--- src/rtl/vga_pkg.sv ---
// Shared VGA scan-out definitions: 640x480 timing, NES framebuffer geometry, state encoding.
package vga_pkg;

  localparam int H_VIS    = 640;
  localparam int H_FP     = 16;
  localparam int H_SYNC   = 96;
  localparam int H_BP     = 48;
  localparam int V_VIS    = 480;
  localparam int V_FP     = 10;
  localparam int V_SYNC   = 2;
  localparam int V_BP     = 33;
  localparam int H_BORDER = 64;
  localparam logic SYNC_POL = 1'b0;

  localparam int H_TOT = H_VIS + H_FP + H_SYNC + H_BP;
  localparam int V_TOT = V_VIS + V_FP + V_SYNC + V_BP;

  localparam int NES_W = 256;
  localparam int NES_H = 240;

  localparam int CNT_W = 10;

  typedef logic [11:0] rgb12_t;

  typedef enum logic {
    SCAN  = 1'b0,
    BLANK = 1'b1
  } scan_state_t;

endpackage

--- src/rtl/nes_palette_lut.sv ---
// NES 2C02 master palette: 6-bit palette index to 4:4:4 RGB, purely combinational.
module nes_palette_lut
  import vga_pkg::*;
(
  input  logic [5:0] idx,
  output rgb12_t     rgb
);

  localparam rgb12_t PAL [64] = '{
    12'h777, 12'h00F, 12'h00B, 12'h42B, 12'h908, 12'hA02, 12'hA10, 12'h810,
    12'h530, 12'h070, 12'h060, 12'h050, 12'h045, 12'h000, 12'h000, 12'h000,
    12'hBBB, 12'h07F, 12'h05F, 12'h64F, 12'hD0C, 12'hE05, 12'hF30, 12'hE51,
    12'hA70, 12'h0B0, 12'h0A0, 12'h0A4, 12'h088, 12'h000, 12'h000, 12'h000,
    12'hFFF, 12'h3BF, 12'h68F, 12'h97F, 12'hF7F, 12'hF59, 12'hF75, 12'hFA4,
    12'hFB0, 12'hBF1, 12'h5D5, 12'h5F9, 12'h0ED, 12'h777, 12'h000, 12'h000,
    12'hFFF, 12'hAEF, 12'hBBF, 12'hDBF, 12'hFBF, 12'hFAC, 12'hFDB, 12'hFEA,
    12'hFD7, 12'hDF7, 12'hBFB, 12'hBFD, 12'h0FF, 12'hFDF, 12'h000, 12'h000
  };

  assign rgb = PAL[idx];

endmodule

--- src/rtl/vga_scanout_fsm.sv ---
// VGA 640x480 timing plus 2x-scaled readout of the 256x240 PPU framebuffer,
// with a per-frame handshake that hands the framebuffer to the PPU during blank.
//
// state | meaning
// SCAN  | frame is being read out; PPU locked out (vga_done=0)
// BLANK | no reads issued; vga_done=1 so the PPU may render
module vga_scanout_fsm #(
  parameter int   H_VIS    = vga_pkg::H_VIS,
  parameter int   H_FP     = vga_pkg::H_FP,
  parameter int   H_SYNC   = vga_pkg::H_SYNC,
  parameter int   H_BP     = vga_pkg::H_BP,
  parameter int   V_VIS    = vga_pkg::V_VIS,
  parameter int   V_FP     = vga_pkg::V_FP,
  parameter int   V_SYNC   = vga_pkg::V_SYNC,
  parameter int   V_BP     = vga_pkg::V_BP,
  parameter int   H_BORDER = vga_pkg::H_BORDER,
  parameter logic SYNC_POL = vga_pkg::SYNC_POL
) (
  input  logic        clk,
  input  logic        rst,
  input  logic        pix_en,
  output logic        fb_rd_en,
  output logic [8:0]  fb_rd_row,
  output logic [8:0]  fb_rd_col,
  input  logic [7:0]  fb_rd_data,
  input  logic        ppu_frame_done,
  output logic        vga_done,
  output logic        vga_hsync,
  output logic        vga_vsync,
  output logic [3:0]  vga_r,
  output logic [3:0]  vga_g,
  output logic [3:0]  vga_b,
  output logic [15:0] frame_skip_cnt
);
  import vga_pkg::*;

  localparam logic [9:0] H_LAST  = 10'(H_VIS + H_FP + H_SYNC + H_BP - 1);
  localparam logic [9:0] V_LAST  = 10'(V_VIS + V_FP + V_SYNC + V_BP - 1);
  localparam logic [9:0] HS_BEG  = 10'(H_VIS + H_FP);
  localparam logic [9:0] HS_END  = 10'(H_VIS + H_FP + H_SYNC);
  localparam logic [9:0] VS_BEG  = 10'(V_VIS + V_FP);
  localparam logic [9:0] VS_END  = 10'(V_VIS + V_FP + V_SYNC);
  localparam logic [9:0] ACT_BEG = 10'(H_BORDER);
  localparam logic [9:0] ACT_END = 10'(H_VIS - H_BORDER);
  localparam logic [9:0] V_ACT   = 10'(V_VIS);

  logic [9:0]  hcnt, vcnt, col_off;
  scan_state_t state;
  logic        frame_ready;
  logic        hs1, vs1, act1;
  logic        frame_start, in_active, rd_now, last_read, hs_now, vs_now;
  rgb12_t      pal_rgb;
  logic        unused_idx_hi;

  assign frame_start   = (hcnt == '0) && (vcnt == '0);
  assign in_active     = (vcnt < V_ACT) && (hcnt >= ACT_BEG) && (hcnt < ACT_END);
  assign rd_now        = in_active && (state == SCAN);
  assign last_read     = (vcnt == V_ACT - 10'd1) && (hcnt == ACT_END - 10'd1);
  assign hs_now        = ((hcnt >= HS_BEG) && (hcnt < HS_END)) ? SYNC_POL : ~SYNC_POL;
  assign vs_now        = ((vcnt >= VS_BEG) && (vcnt < VS_END)) ? SYNC_POL : ~SYNC_POL;
  assign col_off       = hcnt - ACT_BEG;
  assign unused_idx_hi = ^fb_rd_data[7:6];

  nes_palette_lut u_palette (
    .idx (fb_rd_data[5:0]),
    .rgb (pal_rgb)
  );

  always_ff @(posedge clk) begin
    if (rst) begin
      hcnt           <= '0;
      vcnt           <= '0;
      state          <= BLANK;
      vga_done       <= 1'b1;
      frame_ready    <= 1'b0;
      frame_skip_cnt <= '0;
      fb_rd_en       <= 1'b0;
      fb_rd_row      <= '0;
      fb_rd_col      <= '0;
      hs1            <= ~SYNC_POL;
      vs1            <= ~SYNC_POL;
      act1           <= 1'b0;
      vga_hsync      <= ~SYNC_POL;
      vga_vsync      <= ~SYNC_POL;
      {vga_r, vga_g, vga_b} <= '0;
    end else begin
      // The PPU pulse is latched at clock rate so it is not lost while pix_en is low.
      if (ppu_frame_done) frame_ready <= 1'b1;

      if (pix_en) begin
        if (hcnt == H_LAST) begin
          hcnt <= '0;
          vcnt <= (vcnt == V_LAST) ? '0 : vcnt + 10'd1;
        end else begin
          hcnt <= hcnt + 10'd1;
        end

        fb_rd_en <= rd_now;
        act1     <= rd_now;
        hs1      <= hs_now;
        vs1      <= vs_now;
        if (rd_now) begin
          fb_rd_row <= 9'(vcnt >> 1);
          fb_rd_col <= 9'(col_off >> 1);
        end

        vga_hsync <= hs1;
        vga_vsync <= vs1;
        {vga_r, vga_g, vga_b} <= act1 ? pal_rgb : '0;

        if (frame_start) begin
          if (frame_ready || ppu_frame_done) begin
            state       <= SCAN;
            vga_done    <= 1'b0;
            frame_ready <= 1'b0;
          end else begin
            state <= BLANK;
            if (frame_skip_cnt != 16'hFFFF) frame_skip_cnt <= frame_skip_cnt + 16'd1;
          end
        end else if ((state == SCAN) && last_read) begin
          state <= BLANK;
        end else if ((state == BLANK) && !vga_done) begin
          vga_done <= 1'b1;
        end
      end
    end
  end

endmodule

--- config.mk ---
export PLATFORM = ihp-sg13g2
export DESIGN_NAME = vga_scanout_fsm
export DESIGN_NICKNAME = d
export VERILOG_FILES = /design/src/rtl/vga_pkg.sv /design/src/rtl/nes_palette_lut.sv /design/src/rtl/vga_scanout_fsm.sv
export SDC_FILE = /design/constraint.sdc
export NUM_CORES = 1
export LEC_CHECK = 0
export ABC_AREA = 0
export ABC_CLOCK_PERIOD_IN_PS = 3700
export BUFFER_PORTS_ARGS = -buffer_cell sg13g2_buf_4
export CAP_MARGIN = 30
export CORE_MARGIN = 17
export CORE_UTILIZATION = 60
export DETAILED_ROUTE_END_ITERATION = 8
export PLACE_DENSITY = 0.83
export SYNTH_ARGS = -nofsm -noshare
export SYNTH_HDL_FRONTEND = slang
export SYNTH_HIERARCHICAL = 1
export SYNTH_SLANG_ARGS = --single-unit
--- constraint.sdc ---
create_clock -name clk -period 3.7 [get_ports clk]
set_input_delay 0.185 -clock clk [delete_from_list [all_inputs] [get_ports clk]]
set_output_delay 0.185 -clock clk [all_outputs]
set_load 0.01 [all_outputs]
--- ihp-sg13g2_excerpts/config.mk ---
# From ihp-sg13g2/config.mk (excerpt)
# The design's config.mk overrides what is set with ?=.
export DONT_USE_CELLS += \
sg13g2_lgcp_1 \
sg13g2_sighold \
sg13g2_slgcp_1 \
sg13g2_dfrbp_2
export IO_PLACER_V ?= Metal2
export IO_PLACER_H ?= Metal3
export CORE_MARGIN ?= 17.5
export PLACE_DENSITY ?= 0.65
export MIN_ROUTING_LAYER    ?= Metal2
export MAX_ROUTING_LAYER    ?= Metal5
--- ihp-sg13g2_excerpts/tech.lef ---
# From ihp-sg13g2/lef/sg13g2_tech.lef (excerpt)
LAYER Metal2
  TYPE ROUTING ;
  DIRECTION VERTICAL ;
  PITCH 0.48 ;
  WIDTH 0.20 ;
END Metal2
LAYER Metal3
  TYPE ROUTING ;
  DIRECTION HORIZONTAL ;
  PITCH 0.42 ;
  WIDTH 0.20 ;
END Metal3
LAYER Metal4
  TYPE ROUTING ;
  DIRECTION VERTICAL ;
  PITCH 0.48 ;
  WIDTH 0.20 ;
END Metal4
LAYER Metal5
  TYPE ROUTING ;
  DIRECTION HORIZONTAL ;
  PITCH 0.42 ;
  WIDTH 0.20 ;
END Metal5
# From ihp-sg13g2/lef/sg13g2_stdcell.lef (excerpt)
SITE CoreSite
  CLASS CORE ;
  SIZE 0.48 BY 3.78 ;
END CoreSite
--- ihp-sg13g2_excerpts/setRC.tcl ---
# From ihp-sg13g2/setRC.tcl (excerpt)
# kohm/um and pF/um, for estimates until the routed wires are extracted.
set_layer_rc -layer Metal2 -resistance 2.53519E-03 -capacitance 1.69121E-04
set_layer_rc -layer Metal3 -resistance 1.54329E-03 -capacitance 1.82832E-04
set_layer_rc -layer Metal4 -resistance 6.31424E-04 -capacitance 1.66454E-04
set_layer_rc -layer Metal5 -resistance 6.84051E-04 -capacitance 8.57431E-05
set_wire_rc -signal -resistance 2.07259E-03 -capacitance 1.73072E-04
set_wire_rc -clock -resistance 2.48603E-03 -capacitance 1.44812E-04
--- ihp-sg13g2_excerpts/cells.lib ---
/* Excerpt of the cell library that the flow read, with its values unchanged. Cells: for some kinds
   of gate, the type with the most instances after synthesis of the first run. Some cells of the
   worst setup path after synthesis of the first run are included. Some of that path's arcs have
   their delay table, in full. Where several tables fit an arc's edges, the slowest sets its delay;
   tables that set no delay on this path are left out. The other tables are samples, cut to their
   first index points. Everything else is left out. */
/* ihp-sg13g2/lib/sg13g2_stdcell_typ_1p20V_25C.lib */
library (sg13g2_stdcell_typ_1p20V_25C) {
  delay_model : table_lookup;
  capacitive_load_unit (1,pf);
  leakage_power_unit : "1pW";
  time_unit : "1ns";
  voltage_unit : "1V";
  input_threshold_pct_fall : 50;
  input_threshold_pct_rise : 50;
  nom_temperature : 25;
  nom_voltage : 1.2;
  output_threshold_pct_fall : 50;
  output_threshold_pct_rise : 50;
  slew_lower_threshold_pct_fall : 20;
  slew_lower_threshold_pct_rise : 20;
  slew_upper_threshold_pct_fall : 80;
  slew_upper_threshold_pct_rise : 80;
  operating_conditions (sg13g2_stdcell_typ_1p20V_25C) {
    process : 1;
    temperature : 25;
    voltage : 1.2;
  }
  lu_table_template (TIMING_DELAY_7x7ds1) {
    variable_1 : input_net_transition;
    variable_2 : total_output_net_capacitance;
  }
  power_lut_template (passive_POWER_7x1ds1) {
    variable_1 : input_transition_time;
  }
  cell (sg13g2_buf_16) {
    area : 45.36;
    pin (X) {
      direction : "output";
      function : "A";
      max_capacitance : 4.8;
      timing () {
        related_pin : "A";
        timing_sense : positive_unate;
        timing_type : combinational;
        cell_fall (TIMING_DELAY_7x7ds1) {
          index_1 ("0.0186, 0.0966, 0.174, 0.3294, 0.6408, 1.263, 2.5074");
          index_2 ("0.001, 0.3744, 0.624, 1.0368, 1.728, 2.88, 4.8");
          values ( \
            "0.0631229, 0.12956, 0.165312, 0.223308, 0.320019, 0.480939, 0.749005", \
            "0.100157, 0.167888, 0.203552, 0.261638, 0.358405, 0.519348, 0.78702", \
            "0.124746, 0.194519, 0.230303, 0.288416, 0.385101, 0.546034, 0.813954", \
            "0.160312, 0.234926, 0.270804, 0.328902, 0.425571, 0.586231, 0.854067", \
            "0.208986, 0.292811, 0.329244, 0.386726, 0.482565, 0.643289, 0.910704", \
            "0.26891, 0.367907, 0.406347, 0.464199, 0.560185, 0.719694, 0.985989", \
            "0.346639, 0.465055, 0.50836, 0.569306, 0.66554, 0.826143, 1.0922" \
          );
        }
      }
    }
    pin (A) {
      direction : "input";
      capacitance : 0.0170499;
    }
  }
  cell (sg13g2_dfrbpq_1) {
    area : 48.9888;
    cell_leakage_power : 510.516;
    pin (Q) {
      direction : "output";
      function : "IQ";
      max_capacitance : 0.3;
    }
    pin (CLK) {
      direction : "input";
      capacitance : 0.00276968;
      internal_power () {
        rise_power (passive_POWER_7x1ds1) {
          index_1 ("0.0186, 0.0966");
          values ( \
            "0.0110468, 0.0106605" \
          );
        }
      }
    }
    pin (D) {
      direction : "input";
      capacitance : 0.00141962;
    }
    pin (RESET_B) {
      direction : "input";
      capacitance : 0.00508666;
    }
    ff (IQ,IQN) {
      clear : "RESET_B'";
      clocked_on : "CLK";
      next_state : "D";
    }
  }
  cell (sg13g2_mux2_1) {
    area : 18.144;
    pin (X) {
      direction : "output";
      function : "(!S*A0)+(S*A1)";
      max_capacitance : 0.3;
      timing () {
        related_pin : "S";
        timing_sense : negative_unate;
        timing_type : combinational;
        when : "(A0 * !A1)";
        cell_fall (TIMING_DELAY_7x7ds1) {
          index_1 ("0.0186, 0.0966, 0.174, 0.3294, 0.6408, 1.263, 2.5074");
          index_2 ("0.001, 0.0234, 0.039, 0.0648, 0.108, 0.18, 0.3");
          values ( \
            "0.138607, 0.204684, 0.240811, 0.299048, 0.395457, 0.555442, 0.821987", \
            "0.171992, 0.237997, 0.274246, 0.332492, 0.428918, 0.58914, 0.855724", \
            "0.193266, 0.259153, 0.295551, 0.353757, 0.450214, 0.610351, 0.876965", \
            "0.223782, 0.289763, 0.326061, 0.384371, 0.480781, 0.640974, 0.90745", \
            "0.268417, 0.334422, 0.370815, 0.429111, 0.525507, 0.685743, 0.952196", \
            "0.330238, 0.396961, 0.433315, 0.491585, 0.588106, 0.748273, 1.01484", \
            "0.412935, 0.481315, 0.517845, 0.576458, 0.672935, 0.833431, 1.0999" \
          );
        }
      }
    }
    pin (A0) {
      direction : "input";
      capacitance : 0.00278055;
    }
    pin (A1) {
      direction : "input";
      capacitance : 0.00288461;
    }
    pin (S) {
      direction : "input";
      capacitance : 0.00505031;
    }
  }
  cell (sg13g2_nand2_1) {
    area : 7.2576;
    cell_leakage_power : 81.2456;
    pin (Y) {
      direction : "output";
      function : "!(A*B)";
      max_capacitance : 0.3;
    }
    pin (A) {
      direction : "input";
      capacitance : 0.00288593;
    }
    pin (B) {
      direction : "input";
      capacitance : 0.00297812;
    }
  }
  cell (sg13g2_nor2_1) {
    area : 7.2576;
    cell_leakage_power : 82.9235;
    pin (Y) {
      direction : "output";
      function : "!(A+B)";
      max_capacitance : 0.3;
    }
    pin (A) {
      direction : "input";
      capacitance : 0.00304068;
    }
    pin (B) {
      direction : "input";
      capacitance : 0.00291906;
    }
  }
  cell (sg13g2_nor4_2) {
    area : 21.7728;
    pin (Y) {
      direction : "output";
      function : "!(A+B+C+D)";
      max_capacitance : 0.6;
      timing () {
        related_pin : "B";
        timing_sense : negative_unate;
        timing_type : combinational;
        cell_rise (TIMING_DELAY_7x7ds1) {
          index_1 ("0.0186, 0.0966, 0.174, 0.3294, 0.6408, 1.263, 2.5074");
          index_2 ("0.001, 0.0468, 0.078, 0.1296, 0.216, 0.36, 0.6");
          values ( \
            "0.106402, 0.381209, 0.565723, 0.870422, 1.38039, 2.23012, 3.64633", \
            "0.131772, 0.407908, 0.592791, 0.898184, 1.40872, 2.25888, 3.6756", \
            "0.148284, 0.429142, 0.614416, 0.91995, 1.43094, 2.28123, 3.69725", \
            "0.171035, 0.469407, 0.655678, 0.961455, 1.47611, 2.32276, 3.73989", \
            "0.198486, 0.541047, 0.735455, 1.04524, 1.55715, 2.40812, 3.82583", \
            "0.229612, 0.652975, 0.869757, 1.19948, 1.724, 2.5772, 3.99471", \
            "0.283305, 0.82364, 1.08197, 1.45514, 2.02385, 2.90841, 4.33699" \
          );
        }
      }
    }
    pin (A) {
      direction : "input";
      capacitance : 0.00575888;
    }
    pin (B) {
      direction : "input";
      capacitance : 0.00571716;
    }
    pin (C) {
      direction : "input";
      capacitance : 0.00567206;
    }
    pin (D) {
      direction : "input";
      capacitance : 0.00553397;
    }
  }
  cell (sg13g2_o21ai_1) {
    area : 9.072;
    cell_leakage_power : 126.64;
    pin (Y) {
      direction : "output";
      function : "!((A1+A2)*B1)";
      max_capacitance : 0.3;
    }
    pin (A1) {
      direction : "input";
      capacitance : 0.00337155;
    }
    pin (A2) {
      direction : "input";
      capacitance : 0.0033406;
    }
    pin (B1) {
      direction : "input";
      capacitance : 0.00320963;
    }
  }
}
=== Use of the excerpt's cells after synthesis of the first run ===
{| class="wikitable"
|+ Cells by type
! cell !! count !! total area (um2)
|-
| dfrbpq_1 || 74 || 3,625.2
|-
| nor2_1 || 62 || 450.0
|-
| nand2_1 || 44 || 319.3
|-
| o21ai_1 || 41 || 372.0
|-
| mux2_1 || 19 || 344.7
|-
| nor4_2 || 4 || 87.1
|-
| buf_16 || 1 || 45.4
|-
| other types (29) || 300 || 3,207.1
|-
| all cells || 545 || 8,450.8
|}

=== Cell delays on the worst setup path before layout of the first run ===
OpenSTA, ideal clock, no wires.

* Kind: register to register
* Clock arrival at the launching flip-flop: 0.0000 ns

{| class="wikitable"
|+ Arcs
! cell !! pins !! edges !! slew at the input (ns) !! fanout !! output load (pF) !! cell delay (ns)
|-
| dfrbpq_1 || CLK to Q || rise to fall || 0.0000 || 1 || 0.0168 || 0.1839
|-
| buf_16 || A to X || fall to fall || 0.0597 || 10 || 0.0368 || 0.0891
|-
| nor3_2 || A to Y || fall to rise || 0.0242 || 4 || 0.0141 || 0.1302
|-
| nand4_1 || A to Y || rise to fall || 0.1293 || 1 || 0.0036 || 0.1129
|-
| buf_4 || A to X || fall to fall || 0.0933 || 8 || 0.0282 || 0.1174
|-
| or2_2 || A to X || fall to fall || 0.0383 || 1 || 0.0022 || 0.1304
|-
| buf_1 || A to X || fall to fall || 0.0355 || 6 || 0.0206 || 0.1085
|-
| nor4_2 || B to Y || fall to rise || 0.0719 || 1 || 0.0051 || 0.1484
|-
| mux2_1 || S to X || rise to fall || 0.1101 || 1 || 0.0014 || 0.1770
|}

* Arrival: 1.1977 ns
* Required time: 3.5782 ns
* Setup slack: 2.3805 ns

==> impl_metrics.csv, run 1 <==
group,metric,value,unit
status,status,"finished, violations left",
status,violations,"max-fanout violations",
final_layout,syn_to_final_growth,18.03,%
synth,yosys_warnings,4,
job,cap_violations,0,
worst_setup_path,path_cells,"nor4_1, nand4_1, nor4_2, nand4_1, mux2_1",
worst_setup_path,crit_path_end_kind,"flip-flop",
global_route,grt_pass1_wl,26.92,mm
sta,final-max-slew-violation-count,0,
detailed_routing,wl,16.10,mm
sta,rsz0062_at_grt,"no",
worst_setup_path,ff2ff_setup_slack,1.92,ns
synth,ys.flop_type,"dfrbpq_1",
worst_setup_path,critPathKind,"reg -> reg",
detailed_routing,vias_per_cell,6.147,
hold_path,min_path_type,"in -> reg",
final_layout,drive_gt1_frac,0.1238,
worst_setup_path,cpPeakStageDelay,0.49,ns
sta,worst_clock_skew,0.007486,ns
global_route,antenna_found_initial,0,
synth,yosysUniqueCellTypes,36,
sta,hold_viol,0,
final_layout,stdcell_area,9976,um^2
detailed_routing,wl_metal2,8.456,mm
floorplan,dieArea,23310,um^2
worst_setup_path,cpLargestDelayFamily,"simple AND/OR/NAND/NOR gates",
cts,clkSlewWorstSetupHoldPaths,0.03,ns
cts,cts_sinks,74,
synth,synth_seq_area_share,0.4290,
synth,syn_inst,545,
sta,worst_pin_slew,0.5065,ns
detailed_routing,dr_wl_metal4,801,um
synth,syn_avg_cell_area,15.51,um^2
sta,finalCritPeriodShare,0.4800,
detailed_routing,drt-wirelength-per-cell,22.90,um
detailed_routing,drt_iter0_drc,376,
final_layout,antenna_cells,0,
global_route,overflow,0,
placement,io_buffer_count,59,
sta,setup_viol,0,
detailed_routing,ant_nets,0,
sta,fmax,563.1,MHz
synth,synthesis.area,8451,um^2
detailed_routing,drc,0,
sta,slew-limit-headroom,0.7980,
cts,cts_tree,"built",
synth,synth_seq_cells,74,
cts,clockBufferDepth,2,
detailed_routing,first_pass_iters,5,
worst_setup_path,rr_endpoint,"frame_skip_cnt[12]$_SDFFE_PP0P_",
floorplan,fp-row-count,30,
final_layout,instances_no_fill,703,
floorplan,die_x,152.7,um
worst_setup_path,critPathMaxFanout,8,
floorplan,num_tap_cells,0,
placement,hpwl,12.20,mm
global_route,grtUsageTotal,0.09701,
placement,dp_cells,680,
pwr,power_density,176.2,nW/um^2
cts,cts.repair.resized,0,
detailed_routing,wl_metal3,6.817,mm
worst_setup_path,crit_required,3.91,ns
floorplan,coreArea,13390,um^2
final_layout,finish.utilization,0.7450,
sta,fin_crit,1.776,ns
cts,cts-buffers-inserted,17,
worst_setup_path,crit_cells,5,
worst_setup_path,crit_path_start,"hcnt[3]$_SDFFE_PP0P_",
placement,place_area,9551,um^2
cts,cts_hold_buf,0,
global_route,grt_pass1_vias,4274,
floorplan,initial_utilization,0.6312,
pwr,leakage,0.2733,uW
floorplan,ios,62,
cts,root_buffer,"buf_4",
worst_setup_path,critPathArrivalTime,1.99,ns
floorplan,die_h,152.7,um
worst_setup_path,crit_path_start_kind,"flip-flop",
detailed_routing,via_count,4321,
worst_setup_path,r2r_cells,5,
final_layout,final_nets,711,
sta,tns,0,ns
cts,htree_num_levels,4,
pwr,peakVddDrop,0.004192,V
placement,gp_congestion,0.5080,
cts,cts_setup_buffers,0,
worst_setup_path,worst-path-buf-inv,0,
sta,fanout_violations,1,
worst_setup_path,cpMaxStageDelayCell,"nand4_1",
global_route,grt_start_max_net_pins,17,
worst_setup_path,worstReg2RegStart,"hcnt[3]$_SDFFE_PP0P_",
worst_setup_path,worstSetupEndpoint,"frame_skip_cnt[12]$_SDFFE_PP0P_",
worst_setup_path,cpMostUsedCell,"nand4_1",
cts,insertion_delay,0.33,ns
## per-stage QoR
step | worst slack, ns | total power, uW | hold slack, ns
final | 1.924 | 1758 | 0.08678
after global routing | 1.761 | 1815 | 0.07449
after CTS | 1.931 | 1764 | 0.06959
after detailed placement | 1.959 | 1215 | 0.2709
after global placement | 1.990 | 1211 | 0.2662
after floorplan | 2.381 | 1195 | 0.2811
## cell usage after synthesis, types with 2 or more instances
| cell type | instances | area share |
|---|---|---|
| and2_1 | 25 | 0.027 |
| mux2_1 | 19 | 0.041 |
| nand2b_1 | 8 | 0.0086 |
| and3_1 | 3 | 0.0045 |
| nand2_1 | 44 | 0.038 |
| a22oi_1 | 19 | 0.024 |
| or2_2 | 3 | 0.0039 |
| nor2b_1 | 15 | 0.016 |
| inv_1 | 16 | 0.010 |
| nand4_1 | 10 | 0.013 |
| and4_1 | 8 | 0.014 |
| nand3_1 | 22 | 0.024 |
| buf_8 | 15 | 0.042 |
| or2_1 | 14 | 0.015 |
| a221oi_1 | 9 | 0.015 |
| nor4_1 | 9 | 0.012 |
| or3_1 | 6 | 0.0090 |
| nor3_1 | 23 | 0.025 |
| a21oi_1 | 38 | 0.041 |
| nor4_2 | 4 | 0.010 |
| xor2_1 | 6 | 0.010 |
| o21ai_1 | 41 | 0.044 |
| buf_1 | 21 | 0.018 |
| a21o_1 | 5 | 0.0075 |
| nor2_1 | 62 | 0.053 |
| buf_4 | 3 | 0.0052 |
| nand3b_1 | 4 | 0.0060 |
| buf_2 | 2 | 0.0021 |
| xnor2_1 | 11 | 0.019 |
| dfrbpq_1 | 74 | 0.43 |
## logic make-up (layout without fill, tap and decap cells)
family / after synthesis / after routing / synth area share
DFF: 74 / 74 / 0.4290
buffers and inverters: 58 / 143 / 0.08288
and+or+nand+nor: 263 / 263 / 0.2834
other: 1 / 74 / 0.0008588
muxes: 19 / 19 / 0.04079
xor gates and xnor gates: 17 / 17 / 0.02920
AOI/OAI and AO/OA: 113 / 113 / 0.1339
## routing by layer
| layer | vias to the layer above | share of wire | GRT usage |
|---|---|---|---|
| Metal3 | 181 | 0.42 | 0.1421 |
| Metal4 | 2 | 0.050 | 0.001957 |
| Metal2 | 1945 | 0.53 | 0.2585 |
| Metal5 | - | 0.0016 | 0 |
| Metal1 | 2193 | - | - |
## how the worst min path moves through the flow
stage | from | endpoint | slack [ns] | depth (start not counted)
3_3_place_gp | fb_rd_col[8]$_SDFFE_PP0P_ | fb_rd_col[8]$_SDFFE_PP0P_ | 0.27 | 1
2_1_floorplan | fb_rd_col[8]$_SDFFE_PP0P_ | fb_rd_col[8]$_SDFFE_PP0P_ | 0.28 | 1
4_1_cts | pix_en | vga_hsync$_SDFFE_PP1P_ | 0.07 | 3
5_1_grt | pix_en | vga_hsync$_SDFFE_PP1P_ | 0.07 | 3
3_5_place_dp | fb_rd_row[8]$_SDFFE_PP0P_ | fb_rd_row[8]$_SDFFE_PP0P_ | 0.27 | 1
6_report | pix_en | vga_hsync$_SDFFE_PP1P_ | 0.09 | 3
## flip-flops by register name (all words and copies together), names as in the netlist
signal and cells:
act1 1, fb_rd_col 9, fb_rd_row 9, frame_ready 1, frame_skip_cnt 16, hcnt 10, hs1 1, state 1
vcnt 10, vga_b 4, vga_done 1, vga_g 4, vga_hsync 1, vga_r 4, vga_vsync 1, vs1 1
## area by class of cell
| class | count | area [um^2] |
|---|---|---|
| clock inverter | 6 | 32.66 |
| inverter | 16 | 87.09 |
| sequential | 74 | 3625 |
| timing repair buffer | 104 | 1183 |
| tie | 74 | 537.1 |
| multi-input combinational | 412 | 4119 |
| clock buffer | 17 | 391.9 |
| fill | 609 | 3415 |
## worst reg2reg max path, stage delays in order (launching register included)
cell	delay, ns
dfrbpq_1	0.22
nor4_1	0.23
nand4_1	0.49
nor4_2	0.36
nand4_1	0.19
mux2_1	0.16
## placed cells by master, fill, tap and decap left out, types with 3 or more instances in the layout
cell type and n:
and2_1 25, a21o_1 5, tiehi 74, dfrbpq_1 74, nand4_1 10, or3_1 6, and4_1 8, nor4_1 9
o21ai_1 41, nor2_1 62, nor3_1 23, buf_8 16, nand3_1 22, buf_4 60, nor2b_1 15, inv_1 22
and3_1 3, nand2_1 44, nand2b_1 8, a22oi_1 19, xor2_1 6, a21oi_1 38, or2_2 3, mux2_1 19
nor4_2 4, xnor2_1 11, a221oi_1 9, nand3b_1 4, or2_1 14, buf_1 45
## where the power goes
part           switching [uW]  internal [uW]
registers                5.52           1080
clock network             218            330
logic                    79.2           41.2
total                     303           1450
Power figures use the tool's default switching activity.
==> run 2, diff against run 1 <==
--- a/config.mk
+++ b/config.mk
@@ -6,13 +6,13 @@
 export NUM_CORES = 1
 export LEC_CHECK = 0
 export ABC_AREA = 0
-export ABC_CLOCK_PERIOD_IN_PS = 3700
+export ABC_CLOCK_PERIOD_IN_PS = 1700
 export BUFFER_PORTS_ARGS = -buffer_cell sg13g2_buf_4
 export CAP_MARGIN = 30
 export CORE_MARGIN = 17
-export CORE_UTILIZATION = 60
+export CORE_UTILIZATION = 59
 export DETAILED_ROUTE_END_ITERATION = 8
-export PLACE_DENSITY = 0.83
+export PLACE_DENSITY = 0.82
 export SYNTH_ARGS = -nofsm -noshare
 export SYNTH_HDL_FRONTEND = slang
 export SYNTH_HIERARCHICAL = 1
==> constraint.sdc (replaced) <==
create_clock -name clk -period 1.7 [get_ports clk]
set_input_delay 0.085 -clock clk [delete_from_list [all_inputs] [get_ports clk]]
set_output_delay 0.085 -clock clk [all_outputs]
set_load 0.01 [all_outputs]
==> impl_metrics.csv, run 2 (synthesis results as in run 1) <==
group,metric,value,unit
detailed_routing,wl,15.86,mm
detailed_routing,vias_per_cell,6.004,
cts,cts_setup_buffers,0,
global_route,grtUsageTotal,0.09445,
cts,cts.repair.resized,0,
worst_setup_path,ff2ff_setup_slack,0.19,ns
detailed_routing,first_pass_iters,7,
detailed_routing,drt_iter0_drc,470,
final_layout,syn_to_final_growth,18.57,%
floorplan,dieArea,23620,um^2
floorplan,coreArea,13950,um^2
cts,clockBufferDepth,2,
status,status,"finished, violations left",
pwr,power_density,381.3,nW/um^2
sta,fanout_violations,1,
global_route,antenna_found_initial,0,
sta,fmax,660.7,MHz
sta,slew-limit-headroom,0.8750,
worst_setup_path,crit_required,1.92,ns
global_route,grt_pass1_wl,26.42,mm
status,violations,"max-fanout violations",
detailed_routing,drt-wirelength-per-cell,22.47,um
floorplan,die_x,153.7,um
worst_setup_path,crit_path_start,"vcnt[6]$_SDFFE_PP0P_",
floorplan,fp-row-count,31,
floorplan,die_h,153.7,um
placement,dp_cells,681,
sta,rsz0062_at_grt,"no",
sta,finalCritPeriodShare,0.8904,
job,cap_violations,0,
cts,clkSlewWorstSetupHoldPaths,0.03,ns
final_layout,fillers,676,
worst_setup_path,critPathMaxFanout,7,
global_route,grt_pass1_vias,4240,
hold_path,min_path_type,"in -> reg",
sta,tns,0,ns
cts,htree_num_levels,4,
final_layout,drive_gt1_frac,0.1275,
worst_setup_path,critPathArrivalTime,1.73,ns
sta,setup_viol,0,
floorplan,num_tap_cells,0,
cts,root_buffer,"buf_4",
worst_setup_path,r2r_cells,5,
sta,final-max-slew-violation-count,0,
worst_setup_path,crit_path_end_kind,"flip-flop",
sta,fin_crit,1.514,ns
final_layout,antenna_cells,0,
sta,worst_clock_skew,0.006456,ns
worst_setup_path,crit_path_start_kind,"flip-flop",
final_layout,instances_no_fill,706,
detailed_routing,drc,0,
detailed_routing,ant_nets,0,
worst_setup_path,critPathKind,"reg -> reg",
worst_setup_path,worstReg2RegStart,"vcnt[6]$_SDFFE_PP0P_",
placement,hpwl,12.42,mm
cts,cts-buffers-inserted,17,
hold_path,hold_end,"state$_SDFFE_PP1P_",
detailed_routing,via_count,4239,
final_layout,top_register,"frame_skip_cnt",
floorplan,initial_utilization,0.6059,
hold_path,whs_path_depth,4,
final_layout,largest_reg_flops,16,
final_layout,final_nets,714,
worst_setup_path,rr_endpoint,"frame_skip_cnt[12]$_SDFFE_PP0P_",
sta,worst_pin_slew,0.3133,ns
pwr,peakVddDrop,0.006992,V
floorplan,ios,62,
cts,cts_tree,"built",
placement,io_buffer_count,59,
cts,insertion_delay,0.33,ns
global_route,overflow,0,
final_layout,layout.cells.most_common_list,"dfrbpq_1, tiehi, nor2_1, buf_4, nand2_1",
placement,gp_congestion,0.5273,
cts,cts_sinks,74,
sta,hold_viol,0,
hold_path,hp-start,"ppu_frame_done",
global_route,grt_start_max_net_pins,17,
pwr,leakage,0.2974,uW
final_layout,largestRegisters,"frame_skip_cnt x16, hcnt x10, vcnt x10",
-- run 2: stage by stage --
| step | setup WS (ns) | util | area [um^2] | total power, uW | hold slack, ns |
|---|---|---|---|---|---|
| CTS | 0.1965 | 0.7184 | 10020 | 3834 | 0.05158 |
| detailed placement | 0.2191 | 0.6856 | 9564 | 2651 | 0.2603 |
| floorplan | 0.3805 | - | 8981 | 2601 | 0.2586 |
| global route | 0.002642 | 0.7184 | 10020 | 3942 | 0.06627 |
| global placement | 0.2108 | 0.6856 | 9564 | 2640 | 0.2625 |
| finish | 0.1864 | 0.7184 | 10020 | 3821 | 0.06459 |
-- run 2: worst max-delay path, stage by stage (launching register included) --
cell,delay [ns]
dfrbpq_1,0.23
nor4_2,0.22
nand4_1,0.29
nor4_2,0.32
nand4_1,0.19
mux2_1,0.16
-- run 2: worst max path at each step --
stage / to
6_report: frame_skip_cnt[12]$_SDFFE_PP0P_
5_1_grt: frame_skip_cnt[12]$_SDFFE_PP0P_
4_1_cts: frame_skip_cnt[12]$_SDFFE_PP0P_
3_5_place_dp: frame_skip_cnt[12]$_SDFFE_PP0P_
3_3_place_gp: frame_skip_cnt[12]$_SDFFE_PP0P_
2_1_floorplan: frame_skip_cnt[3]$_SDFFE_PP0P_
-- run 2: cell type report --
class / instances / area (um^2) / area share
inverters: 16 / 87.09 / 0.008691
clock inverters: 6 / 32.66 / 0.003259
clock buffers: 17 / 391.9 / 0.03911
repair buffers: 107 / 1228 / 0.1226
multi-input cells: 412 / 4119 / 0.4110
tie cells: 74 / 537.1 / 0.05359
flip-flops and latches: 74 / 3625 / 0.3618
-- run 2: power breakdown --
group          switching (uW)  internal (uW)  total, uW
Combinational             173           94.4        268
Clock                     464            719       1180
Sequential               11.6           2360       2370
Total                     649           3170       3820
-- run 2: repair_timing --
action | in CTS | in global routing
endpoints found under the hold margin | 2 | 0
endpoints found under the setup margin | 0 | 0
hold buffers | 2 | 0
-- run 2: per-layer routing --
layer	wire, um	vias to the layer above	track usage
Metal4	824	4	0.003101
Metal1	-	2197	-
Metal5	8	-	0
Metal3	6987	176	0.1464
Metal2	8040	1862	0.2397
==> run 3, diff against run 2 <==
--- a/config.mk
+++ b/config.mk
@@ -7,10 +7,11 @@
 export LEC_CHECK = 0
 export ABC_AREA = 0
 export ABC_CLOCK_PERIOD_IN_PS = 1700
-export BUFFER_PORTS_ARGS = -buffer_cell sg13g2_buf_4
+export BUFFER_PORTS_ARGS = -buffer_cell sg13g2_buf_1
 export CAP_MARGIN = 30
 export CORE_MARGIN = 17
 export CORE_UTILIZATION = 59
+export CTS_CLUSTER_SIZE = 6
 export DETAILED_ROUTE_END_ITERATION = 8
 export PLACE_DENSITY = 0.82
 export SYNTH_ARGS = -nofsm -noshare
==> impl_metrics.csv, run 3 (synthesis results as in run 1) <==
group,metric,value,unit
hold_path,min_path_type,"in -> reg",
detailed_routing,wl,15.80,mm
floorplan,initial_utilization,0.6059,
cts,htree_num_levels,4,
sta,slew-limit-headroom,0.8812,
status,status,"finished, violations left",
sta,fanout_violations,1,
cts,cts.repair.resized,0,
detailed_routing,drc,0,
placement,place_area,9165,um^2
global_route,antenna_found_initial,0,
floorplan,dieArea,23620,um^2
sta,hold_viol,0,
final_layout,final_nets,716,
worst_setup_path,worstReg2RegStart,"hcnt[3]$_SDFFE_PP0P_",
floorplan,fp-row-count,31,
final_layout,top_register,"frame_skip_cnt",
pwr,power.total,3804,uW
sta,tns,0,ns
worst_setup_path,crit_path_start,"hcnt[3]$_SDFFE_PP0P_",
cts,cts-buffers-inserted,17,
worst_setup_path,critPathMaxFanout,8,
sta,finalCritPeriodShare,0.8677,
final_layout,finish.utilization,0.6874,
detailed_routing,first_pass_iters,5,
cts,clockBufferDepth,2,
detailed_routing,ant_nets,0,
final_layout,largest_reg_flops,16,
worst_setup_path,critPathKind,"reg -> reg",
cts,clkSlewWorstSetupHoldPaths,0.03,ns
sta,fmax,677.9,MHz
sta,worst_clock_skew,0.004680,ns
final_layout,layout.cells.most_common_list,"buf_1, dfrbpq_1, tiehi, nor2_1, nand2_1",
floorplan,ios,62,
job,cap_violations,0,
cts,root_buffer,"buf_4",
cts,cts_hold_buf,0,
detailed_routing,wl_metal2,8.233,mm
placement,hpwl,12.26,mm
cts,insertion_delay,0.33,ns
final_layout,layout_commonest_cell,"buf_1",
placement,io_buffer_count,59,
final_layout,fillers,718,
pwr,peakVddDrop,0.007716,V
status,violations,"max-fanout violations",
global_route,grtUsageTotal,0.09613,
pwr,leakage,0.3111,uW
worst_setup_path,cpMostUsedCell,"nand4_1",
pwr,power_density,396.7,nW/um^2
final_layout,largestRegisters,"frame_skip_cnt x16, hcnt x10, vcnt x10",
final_layout,multi_input_area,4119,um^2
sta,timing.hold.ws,0.03284,ns
detailed_routing,via_count,4276,
cts,cts_sinks,74,
global_route,grt_start_max_net_pins,17,
sta,rsz0062_at_grt,"no",
worst_setup_path,critPathArrivalTime,1.69,ns
cts,cts_tree,"built",
sta,worst_pin_slew,0.2979,ns
final_layout,drive_gt1_frac,0.04379,
sta,final-max-slew-violation-count,0,
detailed_routing,vias_per_cell,6.040,
cts,cts_setup_buffers,0,
global_route,overflow,0,
floorplan,die_h,153.7,um
global_route,grt_pass1_wl,26.67,mm
floorplan,coreArea,13950,um^2
worst_setup_path,path_cells,"nor4_1, nand4_1, buf_2, nor4_2, nand4_1, mux2_1",
hold_path,hp-start,"rst",
sta,fin_crit,1.475,ns
worst_setup_path,cpPeakStageDelay,0.27,ns
placement,gp_congestion,0.5119,
global_route,grt_pass1_vias,4368,
floorplan,num_tap_cells,0,
worst_setup_path,crit_required,1.91,ns
worst_setup_path,crit_path_start_kind,"flip-flop",
final_layout,antenna_cells,0,
worst_setup_path,cpMaxStageDelayCell,"nor4_2",
final_layout,stdcell_area,9589,um^2
detailed_routing,drt-wirelength-per-cell,22.32,um
final_layout,syn_to_final_growth,13.46,%
detailed_routing,drt_iter0_drc,329,
worst_setup_path,crit_path_end_kind,"flip-flop",
detailed_routing,dr_wl_metal4,697,um
floorplan,die_x,153.7,um
final_layout,seqCellArea,3625,um^2
detailed_routing,wl_metal3,6.867,mm
sta,setup_viol,0,
run 3: changes by cell type in the layout (fill, tap and decap cells not counted), sizes merged:
cell,previous run,this run
buf,122,126
dlygate4sd3,2,0
run 3: path summary, 6_finish.rpt:
check / endpoint / cells after the start / slack [ns]
hold / removal: fb_rd_row[1]$_SDFFE_PP0P_ / 3 / 0.03
hold reg to reg: fb_rd_col[8]$_SDFFE_PP0P_ / 1 / 0.27
setup reg to reg: frame_skip_cnt[12]$_SDFFE_PP0P_ / 6 / 0.22
setup / recovery: frame_skip_cnt[12]$_SDFFE_PP0P_ / 6 / 0.22
run 3: cell type report:
| type | instances | share of cell area |
|---|---|---|
| sequential | 74 | 0.3781 |
| multi-input combinational | 412 | 0.4295 |
| clock inverter | 6 | 0.003406 |
| timing repair buffer | 109 | 0.08307 |
| clock buffer | 17 | 0.04087 |
| tie | 74 | 0.05601 |
| inverter | 16 | 0.009082 |
run 3: report_power, final:
| part | switching (uW) | internal [uW] | total [uW] |
|---|---|---|---|
| registers | 11.2 | 2360 | 2370 |
| clock network | 463 | 719 | 1180 |
| logic | 170 | 82.3 | 253 |
run 3: through the flow:
step	std cells	setup WS, ns
after global routing	708	0.08857
after floorplan	618	0.3805
final	708	0.2249
after global placement	685	0.2063
after CTS	708	0.1882
after detailed placement	685	0.2136
run 3: critical path: cells and delay by family, from the launching register on:
kind / cells / cell delay [ns]
muxes: 1 / 0.16
buffers and inverters: 1 / 0.15
DFF: 1 / 0.23
and+or+nand+nor: 4 / 0.82
run 3: routing by layer:
| layer | global-route usage | vias up | share of wire |
|---|---|---|---|
| Metal4 | 0.001744 | 2 | 0.044 |
| Metal2 | 0.2521 | 1903 | 0.52 |
| Metal5 | 0 | - | 0.00038 |
| Metal3 | 0.1438 | 162 | 0.43 |
| Metal1 | - | 2209 | - |
